This design was run with modified .lib files in place of the original ASAP7 PDK's. Gate delays, capacitances and power were changed (see the excerpt below), so these are not the results of the original ASAP7. The PDK's .lef, .gds and wire RC files are unchanged.

$ cat src/rtl/shift_deser.sv
// Serial-to-parallel receiver: frames serial bits into WIDTH-bit words and
// presents each completed word on a held register with a Valid/Ready handshake.
module shift_deser #(
  parameter int WIDTH = 4
) (
  input  logic             CLK,
  input  logic             Clear,
  input  logic             InS,
  input  logic             BitEn,
  input  logic             Frame,
  input  logic             RL,
  input  logic             Ready,
  output logic [WIDTH-1:0] OutP,
  output logic             Valid,
  output logic             Busy,
  output logic             Overrun,
  output logic             FrameErr,
  output logic             dbg_state_o
);

  // Handshake: OutP is offered while Valid=1 and is consumed on any rising
  // edge where Valid & Ready; Valid never drops without Ready, and OutP only
  // changes while Valid=1 when a new word completes on an accepting edge.

  localparam int CW = $clog2(WIDTH + 1);
  localparam logic [CW-1:0] LAST_CNT = CW'(WIDTH - 1);

  typedef enum logic {
    IDLE  = 1'b0,
    SHIFT = 1'b1
  } state_t;

  state_t           state_q, state_d;
  logic [WIDTH-1:0] sr_q, sr_d;
  logic [CW-1:0]    cnt_q, cnt_d;
  logic [WIDTH-1:0] outp_q, outp_d;
  logic             valid_q, valid_d;
  logic             overrun_q, overrun_d;
  logic             frame_err_q, frame_err_d;
  logic [WIDTH-1:0] sr_in;
  logic             complete;

  always_ff @(posedge CLK) begin
    if (Clear) begin
      state_q     <= IDLE;
      sr_q        <= '0;
      cnt_q       <= '0;
      outp_q      <= '0;
      valid_q     <= 1'b0;
      overrun_q   <= 1'b0;
      frame_err_q <= 1'b0;
    end else begin
      state_q     <= state_d;
      sr_q        <= sr_d;
      cnt_q       <= cnt_d;
      outp_q      <= outp_d;
      valid_q     <= valid_d;
      overrun_q   <= overrun_d;
      frame_err_q <= frame_err_d;
    end
  end

  always_comb begin
    sr_in       = RL ? {sr_q[WIDTH-2:0], InS} : {InS, sr_q[WIDTH-1:1]};
    state_d     = state_q;
    sr_d        = sr_q;
    cnt_d       = cnt_q;
    frame_err_d = 1'b0;
    complete    = 1'b0;
    case (state_q)
      IDLE: begin
        if (BitEn && Frame) begin
          sr_d    = sr_in;
          cnt_d   = CW'(1);
          state_d = SHIFT;
        end
      end
      SHIFT: begin
        if (BitEn) begin
          sr_d = sr_in;
          if (Frame) begin
            // Mid-word Frame restarts the word with this bit as its first.
            frame_err_d = 1'b1;
            cnt_d       = CW'(1);
          end else if (cnt_q == LAST_CNT) begin
            complete = 1'b1;
            cnt_d    = '0;
            state_d  = IDLE;
          end else begin
            cnt_d = cnt_q + CW'(1);
          end
        end
      end
      default: state_d = IDLE;
    endcase
  end

  always_comb begin
    outp_d    = outp_q;
    valid_d   = valid_q;
    overrun_d = overrun_q;
    if (complete) begin
      if (!valid_q || Ready) begin
        outp_d  = sr_in;
        valid_d = 1'b1;
      end else begin
        overrun_d = 1'b1;
      end
    end else if (valid_q && Ready) begin
      valid_d = 1'b0;
    end
  end

  assign OutP        = outp_q;
  assign Valid       = valid_q;
  assign Busy        = (state_q == SHIFT);
  assign Overrun     = overrun_q;
  assign FrameErr    = frame_err_q;
  assign dbg_state_o = state_q;

endmodule

$ cat config.mk
export PLATFORM = asap7
export DESIGN_NAME = shift_deser
export DESIGN_NICKNAME = d
export VERILOG_FILES = /design/src/rtl/shift_deser.sv
export SDC_FILE = /design/constraint.sdc
export NUM_CORES = 1
export LEC_CHECK = 0
export ABC_AREA = 1
export BUFFER_PORTS_ARGS = -buffer_cell BUFx3_ASAP7_75t_R
export CAP_MARGIN = 10
export CORE_AREA = 0.8 0.8 5.5 5.7
export CORNER = WC
export DETAILED_ROUTE_END_ITERATION = 16
export DIE_AREA = 0 0 6.3 6.5
export PLACE_DENSITY_LB_ADDON = 0.12
export SYNTH_ARGS = -nofsm -noshare
export SYNTH_HDL_FRONTEND = slang
export SYNTH_SLANG_ARGS = --single-unit
export WC_NLDM_LIB_FILES = /design/modified/asap7sc7p5t_AO_RVT_SS_nldm_211120.lib /design/modified/asap7sc7p5t_INVBUF_RVT_SS_nldm_220122.lib /design/modified/asap7sc7p5t_OA_RVT_SS_nldm_211120.lib /design/modified/asap7sc7p5t_SIMPLE_RVT_SS_nldm_211120.lib /design/modified/asap7sc7p5t_SEQ_RVT_SS_nldm_220123.lib
$ cat constraint.sdc
# times in ps, capacitances in fF
create_clock -name CLK -period 890 [get_ports CLK]
set_clock_uncertainty 10 [all_clocks]
set_input_delay 178 -clock CLK [delete_from_list [all_inputs] [get_ports CLK]]
set_output_delay 178 -clock CLK [all_outputs]
set_load 0.5 [all_outputs]
$ cat asap7_excerpts/config.mk
# Some lines of asap7/config.mk
# A value set with ?= is a default, which the design's own settings replace.
export DONT_USE_CELLS          = *x1p*_ASAP7* *xp*_ASAP7*
export DONT_USE_CELLS          += SDF* ICG*
export MIN_ROUTING_LAYER       ?= M2
export MIN_CLK_ROUTING_LAYER   ?= M4
export MAX_ROUTING_LAYER       ?= M7
$ cat asap7_excerpts/tech.lef
# Some lines of asap7/lef/asap7_tech_1x_201209.lef
LAYER M2
  TYPE ROUTING ;
  DIRECTION HORIZONTAL ;
  WIDTH 0.018 ;
  PITCH 0.045 0.036 ;
END M2
LAYER M3
  TYPE ROUTING ;
  DIRECTION VERTICAL ;
  PITCH 0.036 ;
  WIDTH 0.018 ;
END M3
LAYER M4
  TYPE ROUTING ;
  DIRECTION HORIZONTAL ;
  PITCH 0.048 ;
  WIDTH 0.024 ;
END M4
LAYER M5
  TYPE ROUTING ;
  DIRECTION VERTICAL ;
  PITCH 0.048 ;
  WIDTH 0.024 ;
END M5
LAYER M6
  TYPE ROUTING ;
  DIRECTION HORIZONTAL ;
  PITCH 0.064 ;
  WIDTH 0.032 ;
END M6
LAYER M7
  TYPE ROUTING ;
  DIRECTION VERTICAL ;
  PITCH 0.064 ;
  WIDTH 0.032 ;
  TYPE ROUTING ;
  DIRECTION VERTICAL ;
END M7
# Some lines of asap7/lef/asap7sc7p5t_28_R_1x_220121a.lef
SITE asap7sc7p5t
  CLASS CORE ;
  SIZE 0.054 BY 0.270 ;
END asap7sc7p5t
$ cat asap7_excerpts/setRC.tcl
# Some lines of asap7/setRC.tcl
# Resistance in kohm and capacitance in fF, per um of wire. Final timing uses extracted values instead.
set_layer_rc -layer M2 -resistance 4.62311E-02 -capacitance 1.84542E-01
set_layer_rc -layer M3 -resistance 3.63251E-02 -capacitance 1.53955E-01
set_layer_rc -layer M4 -resistance 2.03083E-02 -capacitance 1.89434E-01
set_layer_rc -layer M5 -resistance 1.93005E-02 -capacitance 1.71593E-01
set_layer_rc -layer M6 -resistance 1.18619E-02 -capacitance 1.76146E-01
set_layer_rc -layer M7 -resistance 1.25311E-02 -capacitance 1.47030E-01
set_wire_rc -signal -resistance 3.23151E-02 -capacitance 1.73323E-01
set_wire_rc -clock -resistance 5.13971E-02 -capacitance 1.44549E-01
$ cat asap7_excerpts/modified/cells.lib
/* Modified .lib (not the original ASAP7 values) */
/* An excerpt, not the whole library; the values are the modified ones that the flow read. Cells:
   for some kinds of gate, the type with the most total area after synthesis (run 1). Some cells of
   the worst setup path after layout (run 1) are included. Some of that path's arcs have their delay
   table, with only the index points near the path's slews and loads. The other tables are samples,
   cut to their first index points. All files have the units and conditions of the first. Everything
   else is left out. */
/* /design/modified/asap7sc7p5t_AO_RVT_SS_nldm_211120.lib (modified) */
library (asap7sc7p5t_AO_RVT_SS_nldm_211120) {
  delay_model : table_lookup;
  capacitive_load_unit (1,ff);
  leakage_power_unit : "1pW";
  time_unit : "1ps";
  voltage_unit : "1V";
  nom_voltage : 0.63;
  lu_table_template (delay_template_7x7_x1) {
    variable_1 : input_net_transition;
    variable_2 : total_output_net_capacitance;
  }
  power_lut_template (power_template_7x7_x1) {
    variable_1 : input_transition_time;
    variable_2 : total_output_net_capacitance;
  }
  cell (AOI21x1_ASAP7_75t_R) {
    area : 0.11664;
    leakage_power () {
      value : 3563.28;
    }
    pin (Y) {
      direction : output;
      function : "(!A1 * !B) + (!A2 * !B)";
      timing () {
        related_pin : "A1";
        timing_sense : negative_unate;
        timing_type : combinational;
        cell_rise (delay_template_7x7_x1) {
          index_1 ("5, 10");
          index_2 ("0.36, 0.72");
          values ( \
            "13.249, 15.953", \
            "14.5567, 17.2805" \
          );
        }
      }
      internal_power () {
        related_pin : "B";
        when : "(!A1 * !A2)";
        rise_power (power_template_7x7_x1) {
          index_1 ("5, 10, 20");
          index_2 ("0.36, 0.72, 1.44");
          values ( \
            "0.106346, 0.107648, 0.108914", \
            "0.104513, 0.105203, 0.106996", \
            "0.102398, 0.103078, 0.103869" \
          );
        }
      }
    }
    pin (A1) {
      direction : input;
      capacitance : 1.18387;
    }
    pin (A2) {
      direction : input;
      capacitance : 1.01815;
    }
    pin (B) {
      direction : input;
      capacitance : 1.2263;
    }
  }
}
/* /design/modified/asap7sc7p5t_INVBUF_RVT_SS_nldm_220122.lib (modified) */
library (asap7sc7p5t_INVBUF_RVT_SS_nldm_211120) {
  lu_table_template (delay_template_7x7_x1) {
    variable_1 : input_net_transition;
    variable_2 : total_output_net_capacitance;
  }
  power_lut_template (power_template_7x7_x1) {
    variable_1 : input_transition_time;
    variable_2 : total_output_net_capacitance;
  }
  cell (BUFx2_ASAP7_75t_R) {
    area : 0.0729;
    leakage_power () {
      value : 2319.66;
    }
    pin (Y) {
      direction : output;
      function : "A";
    }
    pin (A) {
      direction : input;
      capacitance : 0.49637;
    }
  }
  cell (BUFx3_ASAP7_75t_R) {
    area : 0.08748;
    pin (Y) {
      direction : output;
      function : "A";
      timing () {
        related_pin : "A";
        timing_sense : positive_unate;
        timing_type : combinational;
        cell_rise (delay_template_7x7_x1) {
          index_1 ("20, 40, 80, 160");
          index_2 ("1.44, 2.88");
          values ( \
            "38.2718, 43.5367", \
            "47.7265, 53.0521", \
            "61.4061, 66.9513", \
            "80.411, 86.5128" \
          );
        }
      }
    }
    pin (A) {
      direction : input;
      capacitance : 0.575953;
    }
  }
  cell (INVx1_ASAP7_75t_R) {
    area : 0.04374;
    leakage_power () {
      value : 1117.31;
    }
    pin (Y) {
      direction : output;
      function : "!A";
      internal_power () {
        related_pin : "A";
        rise_power (power_template_7x7_x1) {
          index_1 ("5, 10");
          index_2 ("0.72, 1.44, 2.88");
          values ( \
            "0.0546507, 0.0554943, 0.0560941", \
            "0.0530884, 0.054291, 0.0549979" \
          );
        }
      }
    }
    pin (A) {
      direction : input;
      capacitance : 0.572978;
    }
  }
  cell (INVx4_ASAP7_75t_R) {
    area : 0.08748;
    pin (Y) {
      direction : output;
      function : "!A";
      timing () {
        related_pin : "A";
        timing_sense : negative_unate;
        timing_type : combinational;
        cell_rise (delay_template_7x7_x1) {
          index_1 ("80, 160, 320");
          index_2 ("2.88, 5.76");
          values ( \
            "30.9274, 42.6457", \
            "40.4391, 56.4023", \
            "52.3091, 74.4938" \
          );
        }
      }
    }
    pin (A) {
      direction : input;
      capacitance : 2.14923;
    }
  }
}
/* /design/modified/asap7sc7p5t_OA_RVT_SS_nldm_211120.lib (modified) */
library (asap7sc7p5t_OA_RVT_SS_nldm_211120) {
  lu_table_template (delay_template_7x7_x1) {
    variable_1 : input_net_transition;
    variable_2 : total_output_net_capacitance;
  }
  cell (OA21x2_ASAP7_75t_R) {
    area : 0.10206;
    leakage_power () {
      value : 3543.87;
    }
    pin (Y) {
      direction : output;
      function : "(A1 * B) + (A2 * B)";
      timing () {
        related_pin : "A1";
        timing_sense : positive_unate;
        timing_type : combinational;
        cell_rise (delay_template_7x7_x1) {
          index_1 ("5, 10, 20");
          index_2 ("1.44, 2.88, 5.76");
          values ( \
            "48.0137, 57.2392, 73.3413", \
            "50.4482, 59.6864, 75.7937", \
            "55.9373, 65.1315, 81.2511" \
          );
        }
      }
    }
    pin (A1) {
      direction : input;
      capacitance : 0.436054;
    }
    pin (A2) {
      direction : input;
      capacitance : 0.461485;
    }
    pin (B) {
      direction : input;
      capacitance : 0.451867;
    }
  }
}
/* /design/modified/asap7sc7p5t_SIMPLE_RVT_SS_nldm_211120.lib (modified) */
library (asap7sc7p5t_SIMPLE_RVT_SS_nldm_211120) {
  lu_table_template (delay_template_7x7_x1) {
    variable_1 : input_net_transition;
    variable_2 : total_output_net_capacitance;
  }
  cell (AND2x2_ASAP7_75t_R) {
    area : 0.08748;
    leakage_power () {
      value : 3139.26;
    }
    pin (Y) {
      direction : output;
      function : "(A * B)";
      timing () {
        related_pin : "A";
        timing_sense : positive_unate;
        timing_type : combinational;
        cell_rise (delay_template_7x7_x1) {
          index_1 ("5, 10");
          index_2 ("1.44, 2.88, 5.76");
          values ( \
            "32.298, 38.7741, 50.1805", \
            "33.9256, 40.3985, 51.8129" \
          );
        }
      }
    }
    pin (A) {
      direction : input;
      capacitance : 0.357997;
    }
    pin (B) {
      direction : input;
      capacitance : 0.39231;
    }
  }
  cell (NAND2x1_ASAP7_75t_R) {
    area : 0.08748;
    leakage_power () {
      value : 1499.25;
    }
    pin (Y) {
      direction : output;
      function : "(!A) + (!B)";
      timing () {
        related_pin : "A";
        timing_sense : negative_unate;
        timing_type : combinational;
        cell_rise (delay_template_7x7_x1) {
          index_1 ("5, 10, 20");
          index_2 ("0.72, 1.44, 2.88");
          values ( \
            "22.3424, 29.4268, 43.2973", \
            "24.7965, 31.9418, 45.8698", \
            "30.0769, 37.1788, 51.1072" \
          );
        }
      }
    }
    pin (A) {
      direction : input;
      capacitance : 0.712172;
    }
    pin (B) {
      direction : input;
      capacitance : 0.711822;
    }
  }
  cell (NOR2x1_ASAP7_75t_R) {
    area : 0.08748;
    leakage_power () {
      value : 2177.57;
    }
    pin (Y) {
      direction : output;
      function : "(!A * !B)";
      timing () {
        related_pin : "A";
        timing_sense : negative_unate;
        timing_type : combinational;
        cell_rise (delay_template_7x7_x1) {
          index_1 ("5, 10, 20");
          index_2 ("0.72, 1.44, 2.88");
          values ( \
            "21.8932, 29.1938, 43.6358", \
            "24.4556, 31.8104, 46.3117", \
            "28.8915, 36.3012, 50.8908" \
          );
        }
      }
    }
    pin (A) {
      direction : input;
      capacitance : 0.770968;
    }
    pin (B) {
      direction : input;
      capacitance : 0.783636;
    }
  }
  cell (OR2x2_ASAP7_75t_R) {
    area : 0.08748;
    leakage_power () {
      value : 2324.83;
    }
    pin (Y) {
      direction : output;
      function : "(A) + (B)";
      timing () {
        related_pin : "A";
        timing_sense : positive_unate;
        timing_type : combinational;
        cell_rise (delay_template_7x7_x1) {
          index_1 ("5, 10");
          index_2 ("1.44, 2.88");
          values ( \
            "32.8658, 39.551", \
            "35.2383, 41.9172" \
          );
        }
      }
    }
    pin (A) {
      direction : input;
      capacitance : 0.506146;
    }
    pin (B) {
      direction : input;
      capacitance : 0.520898;
    }
  }
}
/* /design/modified/asap7sc7p5t_SEQ_RVT_SS_nldm_220123.lib (modified) */
library (asap7sc7p5t_SEQ_RVT_SS_nldm_220123) {
  lu_table_template (delay_template_7x7) {
    variable_1 : input_net_transition;
    variable_2 : total_output_net_capacitance;
  }
  power_lut_template (passive_power_template_7x1) {
    variable_1 : input_transition_time;
  }
  cell (DFFHQNx1_ASAP7_75t_R) {
    area : 0.2916;
    leakage_power () {
      value : 8405.8;
    }
    pin (QN) {
      direction : output;
      function : "IQN";
      timing () {
        related_pin : "CLK";
        timing_sense : non_unate;
        timing_type : rising_edge;
        cell_fall (delay_template_7x7) {
          index_1 ("20, 40, 80, 160");
          index_2 ("2.88, 5.76, 11.52");
          values ( \
            "140.768, 168.775, 214.549", \
            "150.809, 178.821, 224.678", \
            "166.428, 194.437, 240.31", \
            "188.358, 216.369, 262.294" \
          );
        }
      }
    }
    pin (CLK) {
      direction : input;
      capacitance : 0.482369;
      internal_power () {
        when : "(!D * !QN)";
        fall_power (passive_power_template_7x1) {
          index_1 ("5, 10, 20");
          values ( \
            "0.288833, 0.287487, 0.284865" \
          );
        }
      }
    }
    pin (D) {
      direction : input;
      capacitance : 0.566704;
    }
    ff (IQN,IQNN) {
      clocked_on : "CLK";
      next_state : "!D";
    }
  }
}
Results with the modified .lib:
# Cells and area after synthesis (run 1), for the excerpt's cell types
[synth_cells_by_type] cell="DFFHQNx1" n=15 area_um2=4.374
[synth_cells_by_type] cell="AOI21x1" n=13 area_um2=1.516
[synth_cells_by_type] cell="INVx1" n=13 area_um2=0.569
[synth_cells_by_type] cell="NOR2x1" n=6 area_um2=0.525
[synth_cells_by_type] cell="OA21x2" n=5 area_um2=0.510
[synth_cells_by_type] cell="AND2x2" n=5 area_um2=0.437
[synth_cells_by_type] cell="NAND2x1" n=5 area_um2=0.437
[synth_cells_by_type] cell="BUFx2" n=4 area_um2=0.292
[synth_cells_by_type] cell="BUFx3" n=2 area_um2=0.175
[synth_cells_by_type] cell="INVx4" n=1 area_um2=0.087
[synth_cells_by_type] cell="OR2x2" n=1 area_um2=0.087
[synth_cells_by_type] cell="other types (8)" n=18 area_um2=2.377
[synth_cells_by_type] cell="total" n=88 area_um2=11.387

# Slew, load and delay along the final worst setup path (run 1)
# With extracted wires. A load is pins plus wire; the timer also models wire resistance, so a delay can differ from the table's value at that load.
[layout_launch] path_kind="register to output" launch_clk_at_ps=96.3
[layout_path_arcs] cell="DFFHQNx1" arc="CLK->QN" edges="rise->fall" wire_delay_in_ps=0.0 input_transition_ps=66.9 fanout=3 output_load_fF=3.74 arc_delay_ps=169.5
[layout_path_arcs] cell="INVx4" arc="A->Y" edges="fall->rise" wire_delay_in_ps=0.3 input_transition_ps=94.8 fanout=5 output_load_fF=4.17 arc_delay_ps=38.1
[layout_path_arcs] cell="BUFx3" arc="A->Y" edges="rise->rise" wire_delay_in_ps=0.3 input_transition_ps=48.8 fanout=1 output_load_fF=0.62 arc_delay_ps=47.6
[layout_path_end] arrival_time_ps=352.2 t_required_ps=702.0 slack_ps=349.8

Results with the modified .lib:
==> results.toml, run 1 <==
[floorplan]
total_die_area_um2 = 40.95
boundaryPins = 16
floorplan.core_area_um2 = 22.57
fp-row-count = 18
chipHeight_um = 6.500
initial_utilization_pct = 50.45
floorplan.die.width_um = 6.300

[clock_tree]
clk_latency_ps = 96
cts_tree = "done"
worst_setup_hold_path_clk_slew_ps = 67
postCtsResizedCells = 0
postCtsHoldBufs = 0
clock_sink_count = 15
h-tree-depth = 1
cts_setup_buffers = 0
cts-root-buf = "BUFx2_ASAP7_75t_R"
cts_buffer_depth = 2
cts_buffers = 3

[global_routing]
vias_in_the_first_global_route = 709
gr-usage-m3_pct = 10.67
grt.total_usage_pct = 5.538
global_route.usage.m4_pct = 2.419
grt_pass1_wl_um = 284
globalRouteOverflowTotal = 0
grt_start_max_net_pins = 13
grtUsagem2_pct = 10.79
globalRoute.busiestLayer = "M2"

[logic_synthesis]
post-synth-top-area-cell = "DFFHQNx1_ASAP7_75t_R"
synth_seq_area_share_pct = 38.41
netlist-cell-type-count = 19
synth_nets = 95
register_bit_count_reported_by_yosys = 15
syn_inst = 88
synth_top_flop_cell = "DFFHQNx1_ASAP7_75t_R"
syn_area_um2 = 11.39
yosysWarnings = 1
synth_most_common_cell = "DFFHQNx1_ASAP7_75t_R"
ys_async_sr_fraction_pct = 0
post_synth_main_area_contributors = "DFFHQNx1_ASAP7_75t_R, AOI21x1_ASAP7_75t_R, AO31x2_ASAP7_75t_R"
synthesis.area_per_instance_um2 = 0.1294
yosys.area.top_type_share_pct = 38.41
synth_commonest_cells = "DFFHQNx1_ASAP7_75t_R, AOI21x1_ASAP7_75t_R, INVx1_ASAP7_75t_R, NOR2x1_ASAP7_75t_R"

[worst_setup_path]
largest_driver_fanout_on_the_critical_path = 5
category_of_the_worst_setup_path_launch_point = "register"
path_cells = "INVx4, BUFx3"
reg2reg_from = "cnt_q[0]$_SDFFE_PP0P_"
critical_path_class = "reg -> out"
cp.buffers_inverters = 2
timing.critical_path.slowest_cell_delay_ps = 170
worstSetupEndpointType = "output port"
r2r_cells = 6
critical_path.reg2reg.endpoint = "Overrun$_SDFFE_PP0P_"
worst_ep_arrival_time_ps = 352
critical_path_required_ps = 702
worst-r2r-setup-slack_ps = 426
critical-path-slowest-cell = "DFFHQNx1_ASAP7_75t_R"
critical_path.top_delay_family = "flip-flops"

[layout]
insertedDiodeCount = 0
synthToLayoutAreaGrowth_pct = 19.21
drive_above_1_share_pct = 39.60
postLayoutCellArea_um2 = 13.57
num-nets-final = 109

[timing]
finalSetupTns_ps = 0
ratio_of_final_minimum_period_to_clock_period_pct = 60.70
worst_slew_pin_slew_ps = 130.0
unrepaired_setup_endpoints_after_global_routing = "no"
max-slew-margin-rel_pct = 59.36
maximum_frequency_from_static_timing_analysis_mhz = 1851
fin_crit_ps = 540.2
timing.final.max_slew_violations = 0
setup_viol = 0
finalHoldViolations = 0

[placement]
placedInstanceArea_um2 = 13.28
place.port_buffers = 15
replace_congestion = 0.5256
dp_hpwl_um = 127.3

[pwr]
power_per_cell_area_mw_per_mm2 = 1645
vdd_ir_drop_max_v = 0.0007047
power_leakage_uw = 0.3047

[routing]
drt-pass1-iter-count = 2
drt_drc_violations_left = 0
routed_length_per_instance_um = 1.139
routed_wirelength_um = 156
routed_via_density = 5.153
antenna_left = 0
dr_total_vias = 706
detailedRoute.firstIterationViolations = 4

[run_status]
run_status = "completed"

[hold_path]
holdPathEnd = "Overrun$_SDFFE_PP0P_"
min_path_type = "reg -> reg"
hp-start = "Overrun$_SDFFE_PP0P_"
worst_hold_path.num_cells = 1

[job]
max_cap_violations = 0
[state kept, by name, summed over array words and instances, names as in the netlist]
register  cells
sr_q          4
Busy          1
Overrun       1
Valid         1
OutP          4
FrameErr      1
cnt_q         3
[per-stage QoR]
stage | hold WS, ps | total power (uW) | utilization, % | std cells | worst slack, ps
floorplan | 101.6 | 14.69 | - | 88 | 431.3
global placement | 104.5 | 15.38 | 58.85 | 133 | 399.2
detailed placement | 106.2 | 15.39 | 58.85 | 133 | 393.7
CTS | 104.2 | 22.38 | 60.14 | 137 | 349.2
global route | 104.5 | 23.35 | 60.14 | 137 | 336.6
finish | 103.1 | 22.34 | 60.14 | 137 | 349.8
[worst max path at each step]
stage,start,endpoint,slack (ps),depth (start not counted)
2_1_floorplan,cnt_q[0]$_SDFFE_PP0P_,Busy$_SDFF_PP0_,431,6
3_3_place_gp,Frame,OutP[0]$_SDFFE_PP0P_,399,6
3_5_place_dp,Frame,OutP[0]$_SDFFE_PP0P_,394,6
4_1_cts,Busy$_SDFF_PP0_,dbg_state_o,349,2
5_1_grt,Busy$_SDFF_PP0_,dbg_state_o,337,2
6_report,Busy$_SDFF_PP0_,dbg_state_o,350,2
[per-layer routing]
metal | routed length (um) | up-vias
M7 | 0 | -
M1 | - | 304
M3 | 76 | 23
M6 | 0 | 0
M4 | 7 | 14
M2 | 64 | 365
M5 | 7 | 0
[cell type report]
cell class	count	area, um^2
clock buffers	3	0.2187
clock inverters	1	0.07290
fillers	153	8.996
inverters	15	0.7144
multi-input cells	52	5.832
flip-flops and latches	15	4.374
well taps	36	1.050
repair buffers	15	1.312
[placed cells by master, fill, tap and decap left out]
| master | netlist | final |
|---|---|---|
| INVx4_ASAP7_75t_R | 1 | 1 |
| AOI21x1_ASAP7_75t_R | 13 | 13 |
| AO31x2_ASAP7_75t_R | 4 | 4 |
| INVx2_ASAP7_75t_R | 1 | 1 |
| BUFx2_ASAP7_75t_R | 4 | 3 |
| NOR2x2_ASAP7_75t_R | 1 | 1 |
| NAND2x1_ASAP7_75t_R | 5 | 5 |
| DFFHQNx1_ASAP7_75t_R | 15 | 15 |
| INVx3_ASAP7_75t_R | 0 | 1 |
| OR2x2_ASAP7_75t_R | 1 | 1 |
| BUFx3_ASAP7_75t_R | 2 | 15 |
| NAND2x2_ASAP7_75t_R | 3 | 3 |
| NOR2x1_ASAP7_75t_R | 6 | 6 |
| INVx1_ASAP7_75t_R | 13 | 13 |
| AND4x1_ASAP7_75t_R | 1 | 1 |
| AND2x2_ASAP7_75t_R | 5 | 5 |
| AND3x1_ASAP7_75t_R | 2 | 2 |
| AO21x1_ASAP7_75t_R | 5 | 5 |
| OA21x2_ASAP7_75t_R | 5 | 5 |
| OR3x1_ASAP7_75t_R | 1 | 1 |
[power breakdown]
group          internal [uW]  switching [uW]
logic                   1.38            2.24
clock network           1.73            5.65
registers               10.4           0.591
total                   13.5            8.49
[logic make-up after synthesis]
group | share of synthesized area [%]
AOI/OAI and AO/OA | 29.83
buffers and inverters | 10.37
DFF | 38.41
and+or+nand+nor | 21.38
Note: power is estimated with default switching activity, not from simulation.
==> inputs of run 2 (changes only) <==
Settings changed: CORE_AREA 0.8 0.8 5.5 5.7 to 0.8 0.8 5.8 6, DIE_AREA 0 0 6.3 6.5 to 0 0 6.6 6.8.
Clock period 890 ps to 490 ps, I/O delays scaled along.
Results with the modified .lib:
==> run 2 against run 1 <==
  * Flip-flop and latch count unchanged
  * Cell count up 2.2%
  * Non-clock buffer count up 1
  * Total power up 77%
  * Combinational power up 83%
  * Via count down 3.8%
  * Die area up 9.6%
  * Critical endpoint is now Overrun$_SDFFE_PP0P_
  * Largest power group unchanged
==> results.toml, run 2 (synthesis gave the netlist of run 1 again) <==
[global_routing]
grt_start_max_net_pins = 13
vias_in_the_first_global_route = 753
grt.total_usage_pct = 5.209
grt_pass1_wl_um = 282
globalRouteOverflowTotal = 0

[timing]
ratio_of_final_minimum_period_to_clock_period_pct = 93.14
maximum_frequency_from_static_timing_analysis_mhz = 2191
setup_viol = 0
worst_slack_ps = 33.60
finalSetupTns_ps = 0
fin_crit_ps = 456.4
finalHoldViolations = 0
worst_slew_pin_slew_ps = 127.4
timing.final.max_slew_violations = 0
unrepaired_setup_endpoints_after_global_routing = "no"
max-slew-margin-rel_pct = 60.18

[worst_setup_path]
worstSetupEndpointType = "register"
largest_driver_fanout_on_the_critical_path = 6
critical_path.reg2reg.endpoint = "Overrun$_SDFFE_PP0P_"
critical_path_class = "reg -> reg"
category_of_the_worst_setup_path_launch_point = "register"
r2r_cells = 6
worst_ep_arrival_time_ps = 514
worst-r2r-setup-slack_ps = 34
critical_path_required_ps = 548
reg2reg_from = "Busy$_SDFF_PP0_"

[routing]
antenna_left = 0
routed_via_density = 4.850
drt-pass1-iter-count = 2
detailedRoute.firstIterationViolations = 14
drt_drc_violations_left = 0
dr_total_vias = 679
routed_wirelength_um = 154
routed_length_per_instance_um = 1.100

[floorplan]
boundaryPins = 16
total_die_area_um2 = 44.88
floorplan.core_area_um2 = 25.49
fp-row-count = 19
chipHeight_um = 6.800
floorplan.die.width_um = 6.600
initial_utilization_pct = 44.68

[pwr]
power_leakage_uw = 0.3061
power_uw = 39.59
power_per_cell_area_mw_per_mm2 = 2886
vdd_ir_drop_max_v = 0.001628

[job]
max_cap_violations = 0

[layout]
num-nets-final = 110
layout_common_cells = "BUFx3_ASAP7_75t_R, DFFHQNx1_ASAP7_75t_R, INVx1_ASAP7_75t_R, AOI21x1_ASAP7_75t_R, NOR2x1_ASAP7_75t_R"
layout.cells.most_common = "BUFx3_ASAP7_75t_R"
drive_above_1_share_pct = 40.20
multiInputGateArea_um2 = 5.832
synthToLayoutAreaGrowth_pct = 20.49
insertedDiodeCount = 0
layoutNonFillerInstCount = 140
layout.area.seq_um2 = 4.374
fill_cells = 137

[hold_path]
min_path_type = "in -> reg"
worst_hold_path.num_cells = 2
hp-start = "Clear"
holdPathEnd = "Overrun$_SDFFE_PP0P_"

[placement]
dpl.cell_count = 136
replace_congestion = 0.5019
place.port_buffers = 15
dp_worst_setup_slack_ps = 41.02
dp_hpwl_um = 127.4

[clock_tree]
cts_buffers = 3
postCtsHoldBufs = 0
cts_tree = "done"
cts_setup_buffers = 0
clk_latency_ps = 92
worst_setup_hold_path_clk_slew_ps = 59
postCtsResizedCells = 0
h-tree-depth = 1
cts_buffer_depth = 2
cts-root-buf = "BUFx2_ASAP7_75t_R"
clock_sink_count = 15

[run_status]
run_status = "completed"
==> run 2: changes by cell type in the layout (fill, tap and decap cells not counted) <==
cell / before / now
BUFx2_ASAP7_75t_R: 3 / 4
BUFx3_ASAP7_75t_R: 15 / 16
INVx3_ASAP7_75t_R: 1 / 0
==> run 2: worst max path at each step <==
stage / startpoint / end / slack [ps] / depth (start not counted)
final: Busy$_SDFF_PP0_ / Overrun$_SDFFE_PP0P_ / 34 / 6
after global routing: Busy$_SDFF_PP0_ / cnt_q[1]$_SDFFE_PP0P_ / 17 / 5
after CTS: Busy$_SDFF_PP0_ / cnt_q[1]$_SDFFE_PP0P_ / 32 / 5
after detailed placement: Busy$_SDFF_PP0_ / Overrun$_SDFFE_PP0P_ / 41 / 6
after global placement: Busy$_SDFF_PP0_ / Overrun$_SDFFE_PP0P_ / 47 / 6
after floorplan: cnt_q[0]$_SDFFE_PP0P_ / Busy$_SDFF_PP0_ / 31 / 6
==> run 2: stage by stage <==
step,utilization (%),hold WS [ps],cell area (um^2)
detailed placement,52.69,106.8,13.43
global placement,52.69,104.6,13.43
global route,53.83,29.37,13.72
finish,53.83,34.52,13.72
CTS,53.83,33.90,13.72
floorplan,-,101.6,11.39
==> run 2: cell type report <==
type | count | area share [%]
multi-input cells | 52 | 42.51
flip-flops and latches | 15 | 31.88
repair buffers | 16 | 10.20
well taps | 38 | 8.077
inverters | 15 | 5.207
clock buffers | 4 | 2.125
==> run 2: power breakdown <==
part / switching (uW) / internal [uW] / total, uW
clock: 9.02 / 3.53 / 12.6
sequential: 0.997 / 18.9 / 20.0
combinational: 4.19 / 2.60 / 6.99
==> run 2: worst max-delay path, cell delays in order, from the launching register on <==
cell and delay, ps:
DFFHQNx1_ASAP7_75t_R 167, INVx4_ASAP7_75t_R 38, NAND2x2_ASAP7_75t_R 32, NOR2x2_ASAP7_75t_R 65
NAND2x2_ASAP7_75t_R 42, OR2x2_ASAP7_75t_R 57, AOI21x1_ASAP7_75t_R 20
==> run 2: layer usage <==
layer | share of wire (%) | vias to the layer above | track usage [%] | wire (um)
M3 | 45 | 25 | 9.726 | 69
M7 | 0 | - | 0 | 0
M5 | 3.9 | 0 | 3.046 | 6
M6 | 0 | 0 | 0 | 0
M1 | - | 306 | - | -
M2 | 42 | 337 | 10.29 | 64
M4 | 8.4 | 11 | 2.690 | 13
==> inputs of run 3 (changes only) <==
Settings changed: CELL_PAD_IN_SITES_DETAIL_PLACEMENT set to 1, CELL_PAD_IN_SITES_GLOBAL_PLACEMENT set to 1, CORE_AREA 0.8 0.8 5.8 6 to 0.8 0.8 6.4 6.6, DIE_AREA 0 0 6.6 6.8 to 0 0 7.2 7.4.
Results with the modified .lib:
==> run 3 against run 2 <==
  * Die area increased by 19%
  * Total power is 2.3% higher
  * Non-clock buffer count grew 1
  * Core utilization shrank 9.7 points
  * Flip-flop and latch count is the same
  * Sequential share of layout area down 0.47 points
  * Largest cell class unchanged
  * Setup slack lost 5.5 ps
  * Fmax decreased by 1.2%
  * First-iteration DRC count fell by 79%
==> results.toml, run 3 (synthesis gave the netlist of run 1 again) <==
[layout]
synthToLayoutAreaGrowth_pct = 22.28
layout.cells.most_common = "BUFx3_ASAP7_75t_R"
fin_util_pct = 44.15
layoutNonFillerInstCount = 145
layout_common_cells = "BUFx3_ASAP7_75t_R, DFFHQNx1_ASAP7_75t_R, INVx1_ASAP7_75t_R, AOI21x1_ASAP7_75t_R, NOR2x1_ASAP7_75t_R"
num-nets-final = 111
insertedDiodeCount = 0
fill_cells = 227
drive_above_1_share_pct = 40.78

[worst_setup_path]
worstSetupEndpointType = "register"
critical_path.reg2reg.endpoint = "cnt_q[1]$_SDFFE_PP0P_"
reg2reg_from = "Busy$_SDFF_PP0_"
critical-path-slowest-cell = "DFFHQNx1_ASAP7_75t_R"
critical_path_class = "reg -> reg"
category_of_the_worst_setup_path_launch_point = "register"
r2r_cells = 5
worst_ep_arrival_time_ps = 516
largest_driver_fanout_on_the_critical_path = 6
critical_path.top_delay_family = "simple AND/OR/NAND/NOR gates"
worst-r2r-setup-slack_ps = 28
cp.buffers_inverters = 1
path_cells = "INVx4, NAND2x2, NOR2x2, OR3x1, NOR2x1"
critical_path_required_ps = 545
timing.critical_path.slowest_cell_delay_ps = 168

[pwr]
share_seq_of_total_power_pct = 49.6
vdd_ir_drop_max_v = 0.001490
swShare_pct = 38.26
combPwrFrac_pct = 17.6
power_uw = 40.49
total_switching_power_uw = 15.49
power_per_cell_area_mw_per_mm2 = 2908
power.clock.fraction_pct = 32.8
internal_power_uw = 24.69
power_leakage_uw = 0.3095

[routing]
routed_wirelength_um = 190
m4WireLength_um = 13
drt_drc_violations_left = 0
routed_via_density = 4.959
drt-pass1-iter-count = 2
m2Wirelength_um = 80
antenna_left = 0
dr_total_vias = 719
m3_wirelength_um = 87
routed_length_per_instance_um = 1.310
detailedRoute.firstIterationViolations = 3

[run_status]
run_status = "completed"

[timing]
maximum_frequency_from_static_timing_analysis_mhz = 2165
ratio_of_final_minimum_period_to_clock_period_pct = 94.26
timing.final.max_slew_violations = 0
max-slew-margin-rel_pct = 57.35
unrepaired_setup_endpoints_after_global_routing = "no"
setup_viol = 0
worst_slew_pin_slew_ps = 136.5
fin_crit_ps = 461.9
fin_worst_hold_slack_ps = 27.95
finalHoldViolations = 0
finalSetupTns_ps = 0

[hold_path]
holdPathEnd = "Overrun$_SDFFE_PP0P_"
worst_hold_path.num_cells = 2
min_path_type = "in -> reg"
hp-start = "Clear"

[global_routing]
grt.total_usage_pct = 5.122
globalRouteOverflowTotal = 0
grt_start_max_net_pins = 13
vias_in_the_first_global_route = 762
grt_pass1_wl_um = 328

[clock_tree]
clk_latency_ps = 96
cts_buffers = 3
cts_tree = "done"
cts-root-buf = "BUFx2_ASAP7_75t_R"
cts_setup_buffers = 0
worst_setup_hold_path_clk_slew_ps = 67
cts_buffer_depth = 2
postCtsHoldBufs = 0
postCtsResizedCells = 0
h-tree-depth = 1
clock_sink_count = 15

[floorplan]
floorplan.core_area_um2 = 31.54
fp-row-count = 21
chipHeight_um = 7.400
total_die_area_um2 = 53.28
floorplan.die.width_um = 7.200
initial_utilization_pct = 36.11
boundaryPins = 16

[placement]
place.port_buffers = 15
dp_hpwl_um = 157.4
replace_congestion = 0.4638
dpl.cell_count = 141

[job]
max_cap_violations = 0
==> run 3: changes by cell type in the layout (fill, tap and decap cells not counted), sizes merged <==
cell	delta
INV	+1
==> run 3: layer usage <==
layer | part of all wire (%) | up-vias | GRT usage [%]
M7 | 0 | - | 0
M6 | 0 | 0 | 0
M5 | 4.7 | 0 | 2.707
M4 | 6.8 | 14 | 1.849
M3 | 46 | 28 | 9.816
M2 | 42 | 369 | 10.89
M1 | - | 308 | -
==> run 3: cell type report <==
| cell class | count | area [um^2] | area share (%) |
|---|---|---|---|
| Clock buffer | 3 | 0.2187 | 1.571 |
| Clock inverter | 1 | 0.07290 | 0.5236 |
| Inverter | 15 | 0.7144 | 5.131 |
| Multi-Input combinational cell | 52 | 5.832 | 41.88 |
| Sequential cell | 15 | 4.374 | 31.41 |
| Tap cell | 42 | 1.225 | 8.796 |
| Timing Repair Buffer | 17 | 1.487 | 10.68 |
==> run 3: power by group through the flow <==
stage | registers (uW) | logic [uW] | clock network [uW]
2_1_floorplan | 20.8 | 5.66 | 0
3_3_place_gp | 20.9 | 7.15 | 0
3_5_place_dp | 20.9 | 7.19 | 0
4_1_cts | 20.1 | 7.23 | 13.7
5_1_grt | 20.2 | 7.67 | 14.6
6_report | 20.1 | 7.14 | 13.3
==> run 3: worst max path at each step <==
stage	cells after the start	end	slack, ps	start
2_1_floorplan	6	Busy$_SDFF_PP0_	31	cnt_q[0]$_SDFFE_PP0P_
3_3_place_gp	6	Overrun$_SDFFE_PP0P_	48	Busy$_SDFF_PP0_
3_5_place_dp	6	Overrun$_SDFFE_PP0P_	42	Busy$_SDFF_PP0_
4_1_cts	2	dbg_state_o	26	Busy$_SDFF_PP0_
5_1_grt	5	cnt_q[1]$_SDFFE_PP0P_	11	Busy$_SDFF_PP0_
6_report	5	cnt_q[1]$_SDFFE_PP0P_	28	Busy$_SDFF_PP0_
==> run 3: metrics by stage <==
stage,cell area (um^2),worst slack (ps)
3_3_place_gp,13.63,48.28
2_1_floorplan,11.39,31.26
5_1_grt,13.92,11.32
3_5_place_dp,13.63,42.32
4_1_cts,13.92,25.68
6_report,13.92,28.15
